===== config.mk =====
export PLATFORM = ihp-sg13g2
export DESIGN_NAME = rle_encoder
export DESIGN_NICKNAME = d
export VERILOG_FILES = /design/src/rtl/rle_pkg.sv /design/src/rtl/rle_nibble_packer.sv /design/src/rtl/rle_encoder.sv
export SDC_FILE = /design/constraint.sdc
export NUM_CORES = 1
export LEC_CHECK = 0
export BUFFER_PORTS_ARGS = -buffer_cell sg13g2_buf_2
export CORE_AREA = 18 18 106 196
export CTS_CLUSTER_DIAMETER = 150
export DETAILED_ROUTE_END_ITERATION = 8
export DIE_AREA = 0 0 124 214
export PLACE_DENSITY_LB_ADDON = 0.3
export SLEW_MARGIN = 25
export SYNTH_ARGS = -nofsm -noshare
export SYNTH_HDL_FRONTEND = slang
export SYNTH_SLANG_ARGS = --single-unit

===== constraint.sdc =====
create_clock -name clk -period 1.6 [get_ports clk]
set_input_delay 0.32 -clock clk [delete_from_list [all_inputs] [get_ports clk]]
set_output_delay 0.32 -clock clk [all_outputs]
set_load 0.01 [all_outputs]

===== src/rtl/rle_pkg.sv =====
// ---------------------------------------------------------------------------
// rle_pkg
// Shared constants and types for the run-length encoder slice.
//   WORD_W / NIB_W / NIBBLES : output word geometry (8 nibbles of 4 bits)
//   RUN_W / MAX_RUN          : run length field width and largest run
//   state_t                  : encoder control states
//   nibble_t                 : one encoded run {bit value, run length}
// ---------------------------------------------------------------------------
package rle_pkg;

  localparam int WORD_W  = 32;
  localparam int NIB_W   = 4;
  localparam int RUN_W   = 3;
  localparam int MAX_RUN = 7;
  localparam int NIBBLES = 8;
  localparam int IDX_W   = $clog2(NIBBLES);

  typedef enum logic [1:0] {
    IDLE,
    SHIFT,
    EMIT,
    FLUSH
  } state_t;

  typedef struct packed {
    logic             value;
    logic [RUN_W-1:0] run;
  } nibble_t;

endpackage


===== src/rtl/rle_nibble_packer.sv =====
// ---------------------------------------------------------------------------
// rle_nibble_packer
// Packs nibbles into a 32-bit word, first nibble in bits 31:28, and holds the
// word on the output until the consumer takes it. Unused slots stay zero.
//   push/nib  : write nib into the next free slot
//   finish    : close the word now (zero padded) and mark it as the last one
//   fill      : combinational, high when this push occupies the final slot
//   out_*     : valid/ready handshake for the finished word
// ---------------------------------------------------------------------------
module rle_nibble_packer
  import rle_pkg::*;
(
  input  logic              clk,
  input  logic              rst,
  input  logic              push,
  input  nibble_t           nib,
  input  logic              finish,
  output logic              fill,
  output logic              out_valid,
  input  logic              out_ready,
  output logic [WORD_W-1:0] out_data,
  output logic              out_last
);

  localparam int LSB_W = $clog2(WORD_W);

  logic [WORD_W-1:0] word_q, word_d;
  logic [IDX_W-1:0]  idx_q, idx_d;
  logic              valid_q, valid_d;
  logic              last_q, last_d;
  logic [LSB_W-1:0]  slot_lsb;

  // NOTE: every signal written here gets a default first; a branch that
  // skipped one would otherwise infer a latch.
  always_comb begin
    word_d   = word_q;
    idx_d    = idx_q;
    valid_d  = valid_q;
    last_d   = last_q;
    slot_lsb = LSB_W'((NIBBLES - 1 - int'(idx_q)) * NIB_W);
    fill     = push && (idx_q == IDX_W'(NIBBLES - 1));

    if (valid_q && out_ready) begin
      word_d  = '0;
      idx_d   = '0;
      valid_d = 1'b0;
      last_d  = 1'b0;
    end else begin
      if (push) begin
        word_d[slot_lsb +: NIB_W] = nib;
        // Wraps to 0 on the eighth push; valid_q marks the word as full.
        idx_d = idx_q + IDX_W'(1);
      end
      if (fill || finish) valid_d = 1'b1;
      if (finish)         last_d  = 1'b1;
    end
  end

  // NOTE: sequential state uses non-blocking assignments so every flop
  // samples the pre-edge values regardless of block ordering.
  always_ff @(posedge clk or posedge rst) begin
    if (rst) begin
      word_q  <= '0;
      idx_q   <= '0;
      valid_q <= 1'b0;
      last_q  <= 1'b0;
    end else begin
      word_q  <= word_d;
      idx_q   <= idx_d;
      valid_q <= valid_d;
      last_q  <= last_d;
    end
  end

  assign out_valid = valid_q;
  assign out_data  = word_q;
  assign out_last  = last_q;

endmodule


===== src/rtl/rle_encoder.sv =====
// ---------------------------------------------------------------------------
// rle_encoder
// Run-length encoder for the ODE-solver host link. Fields are serialised MSB
// first, one bit per cycle; runs of up to 7 equal bits become nibbles
// {bit, run} which rle_nibble_packer assembles into 32-bit words.
//   in_valid/in_ready/in_data/in_len : field input (right aligned, len 0..FIELD_W)
//   flush                            : close the run and emit a padded last word
//   out_valid/out_ready/out_data/out_last : word output handshake
//   busy                             : activity or pending flush
//   total_bits                       : encoded-bit counter, built only when
//                                      RLE_BITCOUNT_EN is defined, else 0
// ---------------------------------------------------------------------------
module rle_encoder
  import rle_pkg::*;
#(
  parameter int FIELD_W = 16,
  parameter int LEN_W   = $clog2(FIELD_W) + 1
) (
  input  logic               clk,
  input  logic               rst,
  input  logic               in_valid,
  output logic               in_ready,
  input  logic [FIELD_W-1:0] in_data,
  input  logic [LEN_W-1:0]   in_len,
  input  logic               flush,
  output logic               out_valid,
  input  logic               out_ready,
  output logic [WORD_W-1:0]  out_data,
  output logic               out_last,
  output logic               busy,
  output logic [31:0]        total_bits
);

  state_t             state_q, state_d;
  logic [FIELD_W-1:0] data_q, data_d;
  logic [LEN_W-1:0]   cnt_q, cnt_d;
  logic               run_bit_q, run_bit_d;
  logic [RUN_W-1:0]   run_cnt_q, run_cnt_d;
  logic               flush_pend_q, flush_pend_d;
  logic               in_ready_q, in_ready_d;
  logic               busy_q, busy_d;

  logic               push, finish, fill, cur_bit;
  nibble_t            nib;
  logic [LEN_W-1:0]   len_c;

  always_comb begin
    state_d      = state_q;
    data_d       = data_q;
    cnt_d        = cnt_q;
    run_bit_d    = run_bit_q;
    run_cnt_d    = run_cnt_q;
    flush_pend_d = flush_pend_q;
    push         = 1'b0;
    finish       = 1'b0;
    nib          = '{value: run_bit_q, run: run_cnt_q};
    len_c        = (in_len > LEN_W'(FIELD_W)) ? LEN_W'(FIELD_W) : in_len;
    cur_bit      = data_q[FIELD_W-1];

    unique case (state_q)
      IDLE: begin
        if (in_valid) begin
          // Left-align the field so the shifter always reads the top bit.
          data_d = in_data << (LEN_W'(FIELD_W) - len_c);
          cnt_d  = len_c;
          if (len_c == '0) begin
            state_d = flush ? FLUSH : IDLE;
          end else begin
            state_d      = SHIFT;
            flush_pend_d = flush;
          end
        end else if (flush) begin
          state_d = FLUSH;
        end
      end

      SHIFT: begin
        if (flush) flush_pend_d = 1'b1;
        data_d = data_q << 1;
        cnt_d  = cnt_q - LEN_W'(1);
        if (run_cnt_q == '0) begin
          run_bit_d = cur_bit;
          run_cnt_d = RUN_W'(1);
        end else if (cur_bit == run_bit_q && run_cnt_q != RUN_W'(MAX_RUN)) begin
          run_cnt_d = run_cnt_q + RUN_W'(1);
        end else begin
          push      = 1'b1;
          run_bit_d = cur_bit;
          run_cnt_d = RUN_W'(1);
        end
        // A full word stalls the remaining bits; cnt_q remembers where to resume.
        if (fill)                       state_d = EMIT;
        else if (cnt_q == LEN_W'(1))    state_d = flush_pend_d ? FLUSH : IDLE;
      end

      EMIT: begin
        if (out_valid && out_ready) begin
          if (out_last)           state_d = IDLE;
          else if (cnt_q != '0)   state_d = SHIFT;
          else if (flush_pend_q)  state_d = FLUSH;
          else                    state_d = IDLE;
        end
      end

      FLUSH: begin
        // Closing the run may itself fill the word; either way exactly one
        // word leaves with out_last set.
        push         = (run_cnt_q != '0);
        finish       = 1'b1;
        run_bit_d    = 1'b0;
        run_cnt_d    = '0;
        flush_pend_d = 1'b0;
        state_d      = EMIT;
      end

      default: state_d = IDLE;
    endcase

    in_ready_d = (state_d == IDLE);
    busy_d     = (state_d != IDLE) || flush_pend_d;
  end

  always_ff @(posedge clk or posedge rst) begin
    if (rst) begin
      state_q      <= IDLE;
      data_q       <= '0;
      cnt_q        <= '0;
      run_bit_q    <= 1'b0;
      run_cnt_q    <= '0;
      flush_pend_q <= 1'b0;
      in_ready_q   <= 1'b1;
      busy_q       <= 1'b0;
    end else begin
      state_q      <= state_d;
      data_q       <= data_d;
      cnt_q        <= cnt_d;
      run_bit_q    <= run_bit_d;
      run_cnt_q    <= run_cnt_d;
      flush_pend_q <= flush_pend_d;
      in_ready_q   <= in_ready_d;
      busy_q       <= busy_d;
    end
  end

  assign in_ready = in_ready_q;
  assign busy     = busy_q;

  rle_nibble_packer u_packer (
    .clk       (clk),
    .rst       (rst),
    .push      (push),
    .nib       (nib),
    .finish    (finish),
    .fill      (fill),
    .out_valid (out_valid),
    .out_ready (out_ready),
    .out_data  (out_data),
    .out_last  (out_last)
  );

`ifdef RLE_BITCOUNT_EN
  logic [31:0] total_q, total_d;

  always_comb begin
    total_d = total_q;
    if (state_q == SHIFT)                  total_d = total_q + 32'd1;
    if (out_valid && out_ready && out_last) total_d = '0;
  end

  always_ff @(posedge clk or posedge rst) begin
    if (rst) total_q <= '0;
    else     total_q <= total_d;
  end

  assign total_bits = total_q;
`else
  assign total_bits = '0;
`endif

endmodule


==> results of run 1 <==
logic make-up (layout without fill, tap and decap cells):
logic type / count (synthesis) / count (layout) / synth area share
xor+xnor: 5 / 5 / 0.009617
compound gates: 137 / 137 / 0.1879
buf+inv: 97 / 178 / 0.1094
other cells: 1 / 32 / 0.0009617
simple gates: 175 / 175 / 0.2056
mux: 16 / 16 / 0.05169
flops: 67 / 67 / 0.4349
routing by layer:
layer / track usage / part of all wire / wire length [um]
Metal2: 0.2649 / 0.57 / 9487
Metal3: 0.1018 / 0.35 / 5901
Metal4: 0.006406 / 0.078 / 1294
Metal5: 0 / 0 / 0
registers in the layout, indices dropped and copies added, names as in the netlist:
register            count
u_packer.idx_q          3
u_packer.out_last       1
cnt_q                   5
run_bit_q               1
run_cnt_q               3
u_packer.out_data      32
in_ready                1
flush_pend_q            1
data_q                 16
busy                    1
u_packer.out_valid      1
state_q                 2
final timing paths:
kind | from | end | slack [ns] | depth (start not counted)
worst max register to register | run_bit_q | u_packer.out_data[25] | 0.15 | 8
worst max-delay path | run_bit_q | u_packer.out_data[25] | 0.15 | 8
worst min-delay path | out_ready | u_packer.out_last | 0.28 | 3
worst min register to register | u_packer.out_data[9] | u_packer.out_data[9] | 0.29 | 2
max in group asynchronous | rst | u_packer.out_data[13] | 0.87 | 4
min in group asynchronous | rst | u_packer.out_data[30] | 0.29 | 2
layout make-up:
type	count	share of cell area
Multi-Input combinational cell	333	0.3825
Clock inverter	13	0.007885
Timing Repair Buffer	128	0.1217
Inverter	20	0.01274
Tie cell	32	0.02588
Sequential cell	67	0.3658
Clock buffer	17	0.08350
stage by stage:
step | util | instance area, um^2 | instances | TNS (ns) | setup slack (ns)
after global placement | 0.5362 | 8145 | 579 | 0 | 0.0005652
after floorplan | - | 7775 | 529 | 0 | 0.2140
after detailed placement | 0.5362 | 8145 | 579 | -0.02136 | -0.02136
after CTS | 0.5902 | 8965 | 609 | 0 | 0.06801
after global routing | 0.5908 | 8974 | 610 | 0 | 0.03027
final | 0.5908 | 8974 | 610 | 0 | 0.1533
cells in the final DEF (no fill, tap or decap), types with 2 or more instances in the layout:
master / n
mux4_1: 5
nor4_1: 2
nor2_1: 24
xnor2_1: 4
nor3_1: 8
nor2b_1: 11
a22oi_1: 26
o21ai_1: 74
nand2_2: 4
tielo: 32
buf_1: 55
nand4_1: 6
mux2_1: 11
inv_1: 30
nand3b_1: 4
buf_2: 69
a221oi_1: 14
nand3_1: 42
buf_4: 3
a21oi_2: 7
nand2b_1: 13
nand2_1: 35
dfrbpq_1: 67
buf_8: 2
a21oi_1: 12
and2_1: 7
inv_2: 3
buf_16: 16
or3_1: 2
or2_1: 12
a21o_1: 4
critical path: cells and delay by family (launching register included):
kind,cells,cell delay [ns]
buffers and inverters,3,0.43
flip-flops,1,0.23
AND/OR/NAND/NOR,1,0.08
AO/OA/AOI/OAI,3,0.40
XOR/XNOR,1,0.17
power by group through the flow:
stage | combinational (uW) | sequential (uW) | clock, uW
after floorplan | 1210 | 3030 | 0
after global placement | 1520 | 3130 | 0
after detailed placement | 1570 | 3140 | 0
after CTS | 1570 | 3120 | 2130
after global routing | 1790 | 3170 | 2200
final | 1590 | 3130 | 2110
timing repair:
item                                    CTS  global route
endpoints found under the setup margin    0            22
setup buffers                             0             1
gates resized for setup                   0             1
==> impl_metrics.py, run 1 <==
metrics = {
    "synth": {
        "synth_seq_cells": 67,
        "ys_top_cells_by_area": "dfrbpq_1, o21ai_1, nand3_1",
        "synth_top_area_cell": "dfrbpq_1",
        "synth.top_cell.area_share": 0.4349,
        "synth_area_mm2": 0.007548,
        "synth-seq-area-share": 0.4349,
        "ys.flop_type": "dfrbpq_1",
        "ys_warn_count": 1,
        "post-synth-top-count-cell": "o21ai_1",
        "synth.distinct_cells": 36,
        "synth_commonest_cells": "o21ai_1, dfrbpq_1, buf_1",
        "avgSynthCellArea_um2": 15.16,
        "synthCells": 498,
    },
    "timing": {
        "maxSlewViolCount": 0,
        "whs_ns": 0.2821,
        "timing.slew.headroom": 0.8243,
        "fin_crit_ns": 1.447,
        "hold_viol": 0,
        "fin_skew_ns": 0.006224,
        "worst_slew_pin_slew_ns": 0.4407,
        "rsz0062_at_grt": "false",
        "drv_fanout": 1,
        "fmax_mhz": 691.2,
        "fin_crit_sh": 0.9042,
        "setup_viol": 0,
    },
    "placed_design": {
        "place_hpwl_um": 13610,
        "place.gp.congestion": 0.6081,
        "io_buffers": 61,
    },
    "power_and_ir_drop": {
        "pwr-share-clk": 0.309,
        "finalPower_uw": 6823,
        "combPwrFrac": 0.233,
        "seqPwrFrac": 0.458,
        "p_leak_uw": 0.4420,
        "swShare": 0.2681,
        "internal_power_uw": 4993,
        "power_density_mw_per_mm2": 760.3,
        "vdd_ir_drop_max_mv": 19.58,
        "power_switching_uw": 1830,
    },
    "clocking": {
        "cts_hold_buf": 0,
        "clock-sinks": 67,
        "path_clk_slew_ns": 0.03,
        "h-tree-depth": 4,
        "cts_buffers": 17,
        "clock_path_buffers": 2,
        "clock_latency_ns": 0.29,
        "clockRootBuffer": "buf_8",
        "cts_tree": "built",
    },
    "worst_setup_path": {
        "slowest_stage": "dfrbpq_1",
        "path_cells": "xor2_1 > o21ai_1 > a221oi_1 > buf_2 > buf_1 > nand3_1 > buf_1 > o21ai_1",
        "critPathLaunchType": "flop",
        "cpPeakStageDelay_ns": 0.23,
        "critical_path_class": "reg -> reg",
        "critPathRequiredTime_ns": 1.74,
        "cp_max_fo": 8,
        "crit_path_end_kind": "flop",
        "worstPathArrival_ns": 1.59,
    },
    "layout": {
        "seq_area_mm2": 0.003282,
        "diodes": 0,
        "fillers": 835,
        "area_growth_pct": 18.89,
        "drive_above_1_share": 0.1770,
        "multi_input_area_mm2": 0.003433,
        "final_nets": 625,
    },
    "route": {
        "drc": 0,
        "firstDrtPassIters": 5,
        "wirelength_um": 16680,
        "post_drt_via_cell_ratio": 6.498,
        "vias": 3964,
        "drt-initial-drc-count": 261,
        "ant_nets": 0,
        "routedWlPerCell_um": 27.35,
    },
    "floorplanning": {
        "fp.dieW_um": 124,
        "die_area_mm2": 0.02654,
        "taps": 0,
        "die_h_um": 214,
        "rows": 46,
        "core_mm2": 0.01519,
        "io_pins": 94,
        "start_util": 0.4969,
    },
    "hold_path": {
        "hold_class": "in -> reg",
    },
    "run_status": {
        "status": "finished with violations",
        "violations": "max-fanout violations",
    },
    "grt": {
        "grt_pass1_wl_um": 25780,
        "grt_max_degree": 17,
        "overflow": 0,
        "track_usage": 0.08749,
        "grt_pass1_vias": 3759,
        "antenna_found_initial": 0,
    },
    "run": {
        "maxCapViolations": 0,
    },
}
No activity file was read; power rests on OpenSTA's default activity.
==> run 2: changes to the inputs <==
CORE_AREA = 18 18 106 195   (was 18 18 106 196)
DIE_AREA = 0 0 124 213   (was 0 0 124 214)
==> run 2 against run 1 <==
- the run still ends with max-fanout violations unresolved
- worst setup slack worse by 0.034 ns
- flip-flop and latch count is the same
- cell area is 0.47% higher
- routed wire length down 1.1%
- clock-buffer cell count stayed put
- critical path depth rose by 1
- clock skew rose by 0.0028 ns
- largest cell class unchanged
- worst hold slack better by 0.0015 ns
- cell count grew 0.82%
- die area down 0.47%
- sequential share of layout area fell by 0.17 points
==> impl_metrics.py, run 2 (synthesized netlist as in run 1, its figures left out) <==
metrics = {
    "worst_setup_path": {
        "cpPeakStageDelay_ns": 0.24,
        "rrSetupSlack_ns": 0.12,
        "crit_cells": 9,
        "worstSetupStartpoint": "run_bit_q",
        "regToRegStartpoint": "run_bit_q",
        "crit_path_end_kind": "flop",
        "rr_worst_depth": 9,
        "critPathLaunchType": "flop",
        "path_cells": "xor2_1 > o21ai_1 > a221oi_1 > buf_2 > buf_1 > nand3_1 > buf_1 > nand3_1 > o21ai_1",
        "worstSetupEndpoint": "u_packer.out_data[22]",
        "critical_path_class": "reg -> reg",
        "cp_top_family": "buffers and inverters",
        "cp_max_fo": 8,
        "worstPathArrival_ns": 1.65,
        "r2r_end": "u_packer.out_data[22]",
        "critPathBufInv": 3,
        "slowest_stage": "dfrbpq_1",
        "critPathRequiredTime_ns": 1.77,
    },
    "layout": {
        "final_cell_mix": "o21ai_1, buf_2, dfrbpq_1",
        "fin_area_mm2": 0.009016,
        "fillers": 819,
        "largest_reg_flops": 32,
        "diodes": 0,
        "final_nets": 630,
        "area_growth_pct": 19.45,
        "seq_area_mm2": 0.003282,
        "layout_commonest_cell": "o21ai_1",
        "multi_input_area_mm2": 0.003433,
        "drive_above_1_share": 0.1805,
    },
    "route": {
        "drt-initial-drc-count": 323,
        "firstDrtPassIters": 7,
        "vias": 3988,
        "routedWlPerCell_um": 26.82,
        "post_drt_via_cell_ratio": 6.485,
        "ant_nets": 0,
        "wirelength_um": 16490,
        "drc": 0,
    },
    "floorplanning": {
        "die_area_mm2": 0.02641,
        "io_pins": 94,
        "die_h_um": 213,
        "start_util": 0.4969,
        "core_mm2": 0.01519,
        "taps": 0,
        "rows": 46,
        "fp.dieW_um": 124,
    },
    "timing": {
        "rsz0062_at_grt": "false",
        "setup-tns-final_ns": 0,
        "drv_fanout": 1,
        "setup_viol": 0,
        "fin_skew_ns": 0.009011,
        "timing.slew.headroom": 0.8127,
        "worst_slew_pin_slew_ns": 0.4696,
        "hold_viol": 0,
        "fin_crit_sh": 0.9255,
        "fin_crit_ns": 1.481,
        "maxSlewViolCount": 0,
        "fmax_mhz": 675.3,
    },
    "grt": {
        "metal2_usage": 0.2658,
        "metal4_usage": 0.002847,
        "track_usage": 0.08720,
        "grt-busiest-layer": "Metal2",
        "grt_pass1_vias": 3788,
        "grt_max_degree": 17,
        "antenna_found_initial": 0,
        "grt_pass1_wl_um": 25780,
        "grt_use_metal3": 0.1023,
        "overflow": 0,
    },
    "clocking": {
        "clock_latency_ns": 0.29,
        "clock_path_buffers": 2,
        "path_clk_slew_ns": 0.03,
        "cts_tree": "built",
        "h-tree-depth": 4,
        "cts_buffers": 17,
        "clockRootBuffer": "buf_8",
        "clock-sinks": 67,
    },
    "placed_design": {
        "place.gp.congestion": 0.6158,
        "io_buffers": 61,
        "place_area_mm2": 0.008174,
        "place_hpwl_um": 13330,
    },
    "power_and_ir_drop": {
        "internal_power_uw": 5002,
        "power_density_mw_per_mm2": 758.3,
        "combPwrFrac": 0.233,
        "pwr-share-clk": 0.310,
        "seqPwrFrac": 0.457,
        "power_switching_uw": 1834,
        "p_leak_uw": 0.4447,
        "swShare": 0.2683,
        "vdd_ir_drop_max_mv": 4.549,
    },
    "run": {
        "maxCapViolations": 0,
    },
    "hold_path": {
        "hold_class": "in -> reg",
    },
    "run_status": {
        "status": "finished with violations",
        "violations": "max-fanout violations",
    },
}
run 2: cell count changes in the layout (fill, tap and decap cells not counted), sizes merged:
cell,previous run,this run
buf,145,150
run 2: layout make-up:
type | count | area share
clock buffer | 17 | 0.08312
timing repair buffer | 133 | 0.1258
tie | 32 | 0.02576
sequential | 67 | 0.3641
inverter | 20 | 0.01268
multi-input combinational | 333 | 0.3808
clock inverter | 13 | 0.007849
run 2: metrics by stage:
stage / power (uW) / cells / worst slack, ns / hold slack (ns) / util
floorplan: 4233 / 529 / 0.2140 / 0.2732 / -
global placement: 4655 / 583 / 0.1219 / 0.2754 / 0.5381
detailed placement: 4696 / 583 / 0.08181 / 0.2790 / 0.5381
CTS: 6837 / 613 / 0.07487 / 0.2630 / 0.5921
global route: 7156 / 615 / 0.002850 / 0.2804 / 0.5935
finish: 6837 / 615 / 0.1192 / 0.2836 / 0.5935
run 2: per-layer routing:
metal	up-vias	wire length, um
Metal1	1971	-
Metal2	1831	9507
Metal3	184	5764
Metal4	2	1218
Metal5	-	3
run 2: worst min-delay path by stage:
stage | slack [ns] | endpoint | from | cells past startpoint
2_1_floorplan | 0.27 | cnt_q[2] | cnt_q[2] | 2
3_3_place_gp | 0.28 | u_packer.out_data[6] | u_packer.out_data[6] | 2
3_5_place_dp | 0.28 | u_packer.out_data[10] | u_packer.out_data[10] | 2
4_1_cts | 0.26 | u_packer.out_last | out_ready | 3
5_1_grt | 0.28 | u_packer.out_data[21] | rst | 2
6_report | 0.28 | u_packer.out_last | out_ready | 3
run 2: repair_timing:
item,4_1_cts,5_1_grt
setup endpoints to repair,0,21
hold buffers,0,0
resized for setup,0,4
hold endpoints to repair,0,0
setup buffers,0,2
run 2: power by group through the flow:
stage / registers [uW] / clock network (uW) / logic, uW
6_report: 3120 / 2120 / 1590
5_1_grt: 3160 / 2220 / 1780
4_1_cts: 3120 / 2150 / 1560
3_5_place_dp: 3140 / 0 / 1560
3_3_place_gp: 3130 / 0 / 1520
2_1_floorplan: 3030 / 0 / 1210
run 2: worst reg2reg max path, stage by stage, from the launching register on:
cell and delay [ns]:
dfrbpq_1 0.24, xor2_1 0.20, o21ai_1 0.12, a221oi_1 0.19, buf_2 0.15, buf_1 0.09
nand3_1 0.09, buf_1 0.16, nand3_1 0.08, o21ai_1 0.05
==> run 3: changes to the inputs <==
CORE_AREA = 18 18 104 191   (was 18 18 106 195)
DIE_AREA = 0 0 122 209   (was 0 0 124 213)
SYNTH_HIERARCHICAL = 1   (was not set)
clock period = 1.5 ns   (was 1.6 ns; I/O delays follow)
==> run 3 against run 2 <==
- the run still ends with max-fanout violations unresolved
- clock skew down 0.0040 ns
- sequential power grew 12%
- total power grew 18%
- sequential share of layout area fell by 2.8 points
- clock-buffer cell count unchanged
- worst setup slack worse by 0.051 ns
- critical path type unchanged
- register-to-register slack got worse by 0.05 ns
- die area is 3.5% lower
- critical path depth rose by 1
==> impl_metrics.py, run 3 <==
metrics = {
    "route": {
        "ant_nets": 0,
        "wl_metal3_um": 6194,
        "vias": 4368,
        "routedWlPerCell_um": 26.61,
        "wirelength_um": 17960,
        "drc": 0,
        "metal4_length_um": 1289,
        "drt-initial-drc-count": 331,
        "post_drt_via_cell_ratio": 6.471,
        "firstDrtPassIters": 4,
        "wl_metal2_um": 10480,
    },
    "floorplanning": {
        "die_h_um": 209,
        "start_util": 0.5594,
        "die_area_mm2": 0.02550,
        "io_pins": 94,
        "rows": 45,
        "core_mm2": 0.01453,
        "taps": 0,
        "fp.dieW_um": 122,
    },
    "timing": {
        "fmax_mhz": 698.5,
        "maxSlewViolCount": 0,
        "timing.slew.headroom": 0.8490,
        "whs_ns": 0.1953,
        "worst_slew_pin_slew_ns": 0.3786,
        "worst_slack_ns": 0.06844,
        "fin_crit_sh": 0.9544,
        "drv_fanout": 1,
        "hold_viol": 0,
        "setup_viol": 0,
        "fin_crit_ns": 1.432,
        "fin_skew_ns": 0.004977,
    },
    "synth": {
        "synthCells": 544,
        "synth-seq-area-share": 0.4038,
        "ys_top_cells_by_area": "dfrbpq_1, mux2_1, o21ai_1",
        "ys.flop_type": "dfrbpq_1",
        "synth_top_area_cell": "dfrbpq_1",
        "synth.top_cell.area_share": 0.4038,
        "ys_warn_count": 4,
        "synth_seq_cells": 67,
        "synth_commonest_cells": "dfrbpq_1, o21ai_1, buf_1",
        "avgSynthCellArea_um2": 14.95,
        "synth.distinct_cells": 38,
        "synth_area_mm2": 0.008130,
        "post-synth-top-count-cell": "dfrbpq_1",
    },
    "worst_setup_path": {
        "worstPathArrival_ns": 1.60,
        "critPathRequiredTime_ns": 1.67,
        "crit_path_end_kind": "flop",
        "rr_worst_depth": 10,
        "critPathLaunchType": "flop",
        "critical_path_class": "reg -> reg",
        "cp_max_fo": 3,
        "rrSetupSlack_ns": 0.07,
    },
    "run_status": {
        "status": "finished with violations",
        "violations": "max-fanout violations",
    },
    "clocking": {
        "clock-sinks": 67,
        "cts_tree": "built",
        "clock_latency_ns": 0.29,
        "clockRootBuffer": "buf_8",
        "clock_path_buffers": 2,
        "cts_hold_buf": 0,
        "path_clk_slew_ns": 0.03,
        "h-tree-depth": 4,
        "cts_buffers": 17,
    },
    "placed_design": {
        "placed_cells": 642,
        "pre_cts_ws_ns": 0.09994,
        "place_area_mm2": 0.008934,
        "place.gp.congestion": 0.5868,
        "io_buffers": 61,
        "place_hpwl_um": 14550,
    },
    "power_and_ir_drop": {
        "p_leak_uw": 0.3656,
        "power_density_mw_per_mm2": 825.4,
        "vdd_ir_drop_max_mv": 18.65,
    },
    "layout": {
        "seq_area_mm2": 0.003284,
        "drive_above_1_share": 0.1704,
        "diodes": 0,
        "layout_commonest_cell": "buf_2",
        "area_growth_pct": 20.37,
        "final_util": 0.6734,
        "largest_reg_flops": 32,
        "instances_no_fill": 675,
        "fillers": 695,
        "final_nets": 690,
        "multi_input_area_mm2": 0.004072,
        "fin_area_mm2": 0.009787,
        "final_cell_mix": "buf_2, dfrbpq_1, buf_1",
    },
    "grt": {
        "overflow": 0,
        "grt_pass1_wl_um": 28220,
        "grt_pass1_vias": 4163,
        "grt_max_degree": 17,
        "track_usage": 0.09812,
        "antenna_found_initial": 0,
    },
    "run": {
        "maxCapViolations": 0,
    },
    "hold_path": {
        "holdPathStages": 2,
        "hold_class": "in -> reg",
    },
}
## run 3: worst paths after layout
kind	startpoint	end
worst max-delay path	data_q[15]	busy
worst min-delay path	out_ready	u_packer/out_valid
worst max register to register	data_q[15]	busy
worst min register to register	data_q[0]	data_q[0]
max in group asynchronous	rst	u_packer/out_data[1]
min in group asynchronous	rst	cnt_q[0]
## run 3: area by class of cell
| cell class | count | share of cell area |
|---|---|---|
| Inverter | 33 | 0.01872 |
| Multi-Input combinational cell | 378 | 0.4160 |
| Clock buffer | 17 | 0.07657 |
| Tie cell | 32 | 0.02373 |
| Timing Repair Buffer | 135 | 0.1222 |
| Sequential cell | 67 | 0.3356 |
| Clock inverter | 13 | 0.007230 |
## run 3: cells by family after synthesis
family / synth area share
muxes: 0.09620
xor gates and xnor gates: 0.008928
DFF: 0.4038
buffers and inverters: 0.09620
and+or+nand+nor: 0.2444
AOI/OAI and AO/OA: 0.1496
other: 0.0008928
## run 3: report_power, final
| part | switching (uW) | internal, uW |
|---|---|---|
| Combinational | 1320 | 1030 |
| Clock | 628 | 1620 |
| Sequential | 264 | 3220 |
| Total | 2210 | 5870 |
## run 3: critical path: stages (launching register included)
cell,delay (ns)
dfrbpq_1,0.19
xnor2_1,0.13
nand3_1,0.07
nand2_1,0.07
a21oi_2,0.08
nand4_1,0.18
inv_2,0.08
a221oi_1,0.09
a221oi_1,0.14
nand4_1,0.17
nand2b_1,0.11
## run 3: routing by layer
metal   vias up  track usage  part of all wire
Metal4        2     0.001911             0.072
Metal2     2011       0.2897              0.58
Metal3      209       0.1157              0.34
Metal5        -            0                 0
Metal1     2146            -                 -
## run 3: through the flow
step                setup TNS [ns]  power, uW
floorplan                        0       5092
finish                           0       8078
detailed placement               0       5781
global route              -0.03445       8484
CTS                              0       8068
global placement                 0       5706
## run 3: timing repair
item / CTS / global route
gates resized for setup: 0 / 3
endpoints found under the setup margin: 0 / 1
setup buffers: 0 / 3
